### src/rtl/parallel_pipe.sv
// Two-stage, multi-lane unsigned ALU pipeline with add/sub/mul/max, optional
// saturation, per-lane overflow flags and a delivered-result counter.
module parallel_pipe #(
  parameter int LANES = 4,
  parameter int WIDTH = 8,
  parameter int SAT   = 0,
  parameter int CNT_W = 16
) (
  input  logic                     clk,
  input  logic                     rst,
  input  logic                     in_valid,
  output logic                     in_ready,
  input  logic [1:0]               op,
  input  logic [LANES*WIDTH-1:0]   x,
  input  logic [LANES*WIDTH-1:0]   y,
  output logic                     out_valid,
  input  logic                     out_ready,
  output logic [LANES*WIDTH-1:0]   r,
  output logic [LANES-1:0]         ovf,
  output logic [CNT_W-1:0]         cnt
);

  localparam int DW = LANES * WIDTH;

  // Handshake: a beat moves across an interface on a rising edge where valid
  // and ready are both 1; valid never waits on ready, and a stage refills in
  // the same cycle it drains.
  logic               r_s1_valid;
  logic [1:0]         r_s1_op;
  logic [DW-1:0]      r_s1_x;
  logic [DW-1:0]      r_s1_y;
  logic               r_s2_valid;
  logic [DW-1:0]      r_s2_r;
  logic [LANES-1:0]   r_s2_ovf;
  logic [CNT_W-1:0]   r_cnt;

  logic               w_s2_adv;
  logic               w_s1_adv;
  logic [DW-1:0]      w_res;
  logic [LANES-1:0]   w_ovf;

  assign w_s2_adv  = r_s2_valid & out_ready;
  assign w_s1_adv  = r_s1_valid & (~r_s2_valid | w_s2_adv);
  assign in_ready  = ~r_s1_valid | w_s1_adv;
  assign out_valid = r_s2_valid;
  assign r         = r_s2_r;
  assign ovf       = r_s2_ovf;
  assign cnt       = r_cnt;

  for (genvar k = 0; k < LANES; k++) begin : g_lane
    logic [WIDTH-1:0]   w_a;
    logic [WIDTH-1:0]   w_b;
    logic [WIDTH:0]     w_sum;
    logic [WIDTH:0]     w_dif;
    logic [2*WIDTH-1:0] w_prod;
    logic [WIDTH-1:0]   w_r;
    logic               w_o;

    assign w_a    = r_s1_x[k*WIDTH +: WIDTH];
    assign w_b    = r_s1_y[k*WIDTH +: WIDTH];
    assign w_sum  = {1'b0, w_a} + {1'b0, w_b};
    // Top bit of the widened difference is the borrow (x < y).
    assign w_dif  = {1'b0, w_a} - {1'b0, w_b};
    assign w_prod = {{WIDTH{1'b0}}, w_a} * {{WIDTH{1'b0}}, w_b};

    always_comb begin
      w_r = '0;
      w_o = 1'b0;
      case (r_s1_op)
        2'b00: begin
          w_r = w_sum[WIDTH-1:0];
          w_o = w_sum[WIDTH];
          if (SAT != 0 && w_o) w_r = '1;
        end
        2'b01: begin
          w_r = w_dif[WIDTH-1:0];
          w_o = w_dif[WIDTH];
          if (SAT != 0 && w_o) w_r = '0;
        end
        2'b10: begin
          w_r = w_prod[WIDTH-1:0];
          w_o = |w_prod[2*WIDTH-1:WIDTH];
          if (SAT != 0 && w_o) w_r = '1;
        end
        default: begin
          w_r = (w_a > w_b) ? w_a : w_b;
          w_o = 1'b0;
        end
      endcase
    end

    assign w_res[k*WIDTH +: WIDTH] = w_r;
    assign w_ovf[k]                = w_o;
  end

  always_ff @(posedge clk or posedge rst) begin
    if (rst) begin
      r_s1_valid <= 1'b0;
      r_s1_op    <= '0;
      r_s1_x     <= '0;
      r_s1_y     <= '0;
      r_s2_valid <= 1'b0;
      r_s2_r     <= '0;
      r_s2_ovf   <= '0;
      r_cnt      <= '0;
    end else begin
      // When in_ready is high S1 is empty or draining, so it takes in_valid as-is.
      if (in_ready) begin
        r_s1_valid <= in_valid;
        if (in_valid) begin
          r_s1_op <= op;
          r_s1_x  <= x;
          r_s1_y  <= y;
        end
      end
      if (w_s1_adv) begin
        r_s2_valid <= 1'b1;
        r_s2_r     <= w_res;
        r_s2_ovf   <= w_ovf;
      end else if (w_s2_adv) begin
        r_s2_valid <= 1'b0;
      end
      if (w_s2_adv) r_cnt <= r_cnt + CNT_W'(1);
    end
  end

endmodule

### config.mk
export PLATFORM = ihp-sg13g2
export DESIGN_NAME = parallel_pipe
export DESIGN_NICKNAME = d
export VERILOG_FILES = /design/src/rtl/parallel_pipe.sv
export SDC_FILE = /design/constraint.sdc
export NUM_CORES = 1
export LEC_CHECK = 0
export ABC_AREA = 1
export BUFFER_PORTS_ARGS = -buffer_cell sg13g2_buf_2
export CAP_MARGIN = 20
export CORE_MARGIN = 20
export CORE_UTILIZATION = 34
export CTS_CLUSTER_DIAMETER = 30
export DETAILED_ROUTE_END_ITERATION = 12
export PLACE_DENSITY_LB_ADDON = 0.15
export SLEW_MARGIN = 20
export SYNTH_ARGS = -nofsm -noshare
export SYNTH_HDL_FRONTEND = slang
export SYNTH_SLANG_ARGS = --single-unit
### constraint.sdc
create_clock -name clk -period 7.56 [get_ports clk]
set_clock_uncertainty 0.05 [all_clocks]
set_input_delay 1.134 -clock clk [delete_from_list [all_inputs] [get_ports clk]]
set_output_delay 1.134 -clock clk [all_outputs]
set_load 0.02 [all_outputs]
After elaboration in Yosys (flattened, before gate mapping)
Cells that the tools add are included.
W data, S select, Z words.
Word-level totals
  input port bits: 70
  output and inout bits: 54
  register bits after elaboration: 120
  word-level logic and storage cells: 54
Cells by class
  multipliers: 4
  $lt $le $gt $ge: 4
  reduce and logical (&&, ||, !) cells: 7
  $add $sub $neg: 9
  equal/unequal tests: 2
  bitwise operators: 6
  multiplexer cells: 14
Operators with widths (count)
  $pmux W8 S3: 4
  $mul A8 B8 Y16: 4
  $add A8 B8 Y9: 4
  $sub A8 B8 Y9: 4
  $gt A8 B8 Y1: 4
  $mux W8: 4
  $reduce_or A8 Y1: 4
  $add A16 B1 Y16 const B: 1
  $pmux W1 S3: 4
  $and A1 B1 Y1: 2
  $eq A2 B1 Y1 const B: 1
  $eq A2 B2 Y1 const B: 1
  $logic_not A2 Y1: 1
  $mux W1: 2
  $not A1 Y1: 2
  $or A1 B1 Y1: 2
  $reduce_and A2 Y1: 1
  $reduce_bool A2 Y1: 1

Depth between registers and ports, before layout
  depth in word-level cells: 5
  depth in mapped cells: 30

Worst setup path before layout
No wires, ideal clock.
  path type: input -> output
  from: in out_ready
  to: out in_ready
  cell stages on the path: 2
  buffers on the path: 0
  arrival time: 1361 ps
  data required time: 6376 ps
  path slack: 5015 ps
  cell sequence: inv_1 -> nand3_1
Between the ends
  longest elaborated chain between the ends: 4
RTL lines
  start: declaration: RTL line 17  | input logic out_ready,
  $and A1 B1 Y1: RTL line 42  | assign w_s2_adv = r_s2_valid & out_ready;
  $or A1 B1 Y1: RTL line 43  | assign w_s1_adv = r_s1_valid & (~r_s2_valid | w_s2_adv);
  $and A1 B1 Y1: RTL line 43
  $or A1 B1 Y1: RTL line 44  | assign in_ready = ~r_s1_valid | w_s1_adv;
  end: declaration: RTL line 12  | output logic in_ready,
Every way passes these cells.

Final worst setup path
  from: reg r_s1_x[17]
  to: reg r_s2_r[16], in the netlist r[16]
Between the ends
  longest elaborated chain between the ends: 3
RTL lines
  start: declaration: RTL line 30  | logic [DW-1:0] r_s1_x;
  start signal: assignment: RTL line 100  | r_s1_x <= '0;
  start signal: assignment: RTL line 112  | r_s1_x <= x;
  $gt A8 B8 Y1: RTL line 86  | w_r = (w_a > w_b) ? w_a : w_b;
  $mux W8: RTL line 86
  $pmux W8 S3: RTL line 69  | case (r_s1_op)
  end signal: assignment: RTL line 118  | r_s2_r <= w_res;
  end: declaration: RTL line 33  | logic [DW-1:0] r_s2_r;
Every way passes these cells.
A chain may end at the register's enable or synchronous reset.

==> flow_summary.yaml <==
outcome:
  status: "finished with violations"
  violations: "fanout limit"
final_layout:
  n_fill_cell: 5333
  diodes: 0
  nets: 2701
  multiInputGateArea_sq_um: 17900
  seq_area_sq_um: 5880
  utilization_pct: 37.7
  area_growth_pct: 9.23
  drive_above_1_share_pct: 10.9
critical_path:
  r2r_slack_ns: 4.81
  critPathArrivalTime_ns: 2.86
  rr_endpoint: "r[16]$_DFFE_PP0P_"
  r2r-start: "r_s1_x[17]$_DFFE_PP0P_"
  path_class: "register to register"
  r2r_cells: 19
  crit_required_ns: 7.67
  worstSetupEndpointType: "register"
  critical_path.max_fanout: 8
  cp-start-kind: "register"
floorplan:
  rows: 74
  die-area_sq_um: 105000
  coreArea_sq_um: 79400
  pin_count: 124
  die_h_microns: 324
  initial_core_util_pct: 34.5
  taps: 0
  die_x_microns: 324
clocking:
  numCtsBuffers: 49
  cts_tree: "built"
  cts_resized: 0
  cts_max_level: 5
  cts.sinks: 120
  clock_path_buffers: 3
  clkSlewWorstSetupHoldPaths_ns: 0.02
  clk_latency_ns: 0.29
  cts_setup_buffers: 0
  cts_hold_buf: 0
  cts_root_buf: "buf_16"
sta:
  tightest_slew_ns: 0.383
  worst_slack_ns: 4.81
  setup_viol: 0
  drv_fanout: 1
  rsz0062_at_grt: "no"
  fin_crit_ns: 2.75
  finalHoldViolCount: 0
  tns_ns: 0
  final_max_slew_viol_count: 0
  fmax_mhz: 363
  maxSlewHeadroom_pct: 84.7
  min_period_over_period_pct: 36.4
pwr:
  p_leak_nw: 3210
  finalPower_w: 0.00564
  peakVddDrop_mv: 16.4
  p_per_area_nw_per_um2: 188
synth:
  syn_inst: 2457
  yosys_warnings: 1
  synthDistinctLibCells: 37
  syn_nets: 2527
  ys_seq_area_share_pct: 21.4
  syn_area_sq_um: 27400
  ys_seq_elements: 120
  synth_area_per_cell_sq_um: 11.2
  ys.flop_type: "dfrbpq_1"
route:
  drtIter0Drc: 641
  finalWirelength_microns: 66200
  viasPerCell: 5.81
  avgRoutedWirePerCell_microns: 25.1
  drc: 0
  ant_nets: 0
  wl_metal3_microns: 30500
  drt_first_pass_iters: 6
  wl_metal4_microns: 1600
  wl_metal2_microns: 34200
  vias: 15300
worst_hold_path:
  worstHoldStart: "cnt[15]$_DFFE_PP0P_"
  holdCritPathClass: "register to register"
  min_path_cells: 1
  worstHoldEndpoint: "cnt[15]$_DFFE_PP0P_"
global_route:
  grt.total_usage_pct: 8.26
  grt_use_metal2_pct: 19.4
  grt_pass1_vias: 15600
  grt_first_pass_wirelength_microns: 102000
  grt_overflow: 0
  use_metal4_pct: 0.143
  grt_max_degree: 17
  grt_use_metal3_pct: 14.0
  antenna_found_initial: 0
  busiest_layer: "Metal2"
placed_design:
  io_buffers: 123
  finalWeightedCongestion: 0.492
  dp_slack_ns: 4.63
  post-dp-hpwl_microns: 55500
run:
  drv_cap: 0
[routing by layer]
metal,up-vias,part of all wire [%]
Metal5,-,0
Metal4,0,2.4
Metal3,209,46
Metal2,6929,52
Metal1,8196,-
[stage by stage]
step | instances | hold slack [ns] | instance area [sq um]
detailed placement | 2580 | 0.225 | 27700
finish | 2637 | 0.224 | 29900
floorplan | 2457 | 0.243 | 27400
global placement | 2580 | 0.221 | 27700
CTS | 2637 | 0.230 | 29900
global route | 2637 | 0.243 | 29900
[layout make-up]
class / instances / area share (%)
sequential: 120 / 19.6
clock buffer: 49 / 7.42
inverter: 328 / 6.08
timing repair buffer: 253 / 6.88
clock inverter: 8 / 0.145
multi-input combinational: 1879 / 59.8
[cell families after synthesis]
family,share of synthesized area (%)
compound gates,14.7
buf+inv,13.2
xor+xnor,14.9
mux,0.794
simple gates,34.9
flops,21.4
[sequential cells by signal (all words and copies together), names as in the netlist]
register	flops
ovf	4
r	32
r_s1_valid	1
out_valid	1
cnt	16
r_s1_y	32
r_s1_op	2
r_s1_x	32
[cell usage after synthesis (all sizes together) (24+ instances only)]
master | instances | share of area, %
nand2 | 525 | 15
inv | 328 | 6.6
nor2 | 279 | 7.5
a21oi | 233 | 7.9
xnor2 | 182 | 9.6
nand3 | 137 | 4.5
buf | 130 | 6.6
o21ai | 124 | 4.1
dfrbpq | 120 | 21
xor2 | 100 | 5.3
nand2b | 74 | 2.6
nor2b | 49 | 1.6
a22oi | 47 | 1.9
nor3 | 28 | 0.93
and2 | 24 | 0.80
[placed cells by master (no fill, tap or decap), drive strengths merged]
cell type	Yosys	layout
and2	24	24
buf	130	302
nor2	279	279
mux2	12	12
nand3	137	137
and3	3	3
nand2	525	525
xnor2	182	182
nor3	28	28
xor2	100	100
nand3b	13	13
or2	6	6
a221oi	9	9
nor2b	49	49
nand4	10	10
inv	328	336
a22oi	47	47
nand2b	74	74
nor4	15	15
a21oi	233	233
a21o	9	9
dfrbpq	120	120
o21ai	124	124
[critical path: stages, from the launching register on]
cell	delay (ns)
dfrbpq_1	0.24
buf_1	0.23
xor2_1	0.22
a21oi_1	0.15
a21oi_1	0.08
nor2_1	0.12
a21oi_1	0.09
o21ai_1	0.14
nand2_1	0.10
o21ai_1	0.08
and2_1	0.13
a21oi_1	0.06
a21oi_1	0.15
o21ai_1	0.07
o21ai_1	0.13
nand2_2	0.14
buf_1	0.18
a21oi_1	0.11
o21ai_1	0.08
a22oi_1	0.08
[worst max-delay path by stage]
stage	startpoint	to	slack (ns)	cells after the start
6_report	r_s1_x[17]$_DFFE_PP0P_	r[16]$_DFFE_PP0P_	4.81	19
5_1_grt	r_s1_y[4]$_DFFE_PP0P_	ovf[0]$_DFFE_PP0P_	4.51	24
4_1_cts	r_s1_y[4]$_DFFE_PP0P_	ovf[0]$_DFFE_PP0P_	4.85	24
3_5_place_dp	rst	r_s1_x[2]$_DFFE_PP0P_	4.63	8
3_3_place_gp	rst	r_s1_x[0]$_DFFE_PP0P_	4.67	8
2_1_floorplan	rst	cnt[0]$_DFFE_PP0P_	4.11	1
[where the power goes]
group          internal (W)  switching [W]
Sequential          0.00106       0.000127
Clock              0.000940       0.000324
Combinational       0.00128        0.00191
No activity file was read; power rests on OpenSTA's default activity.
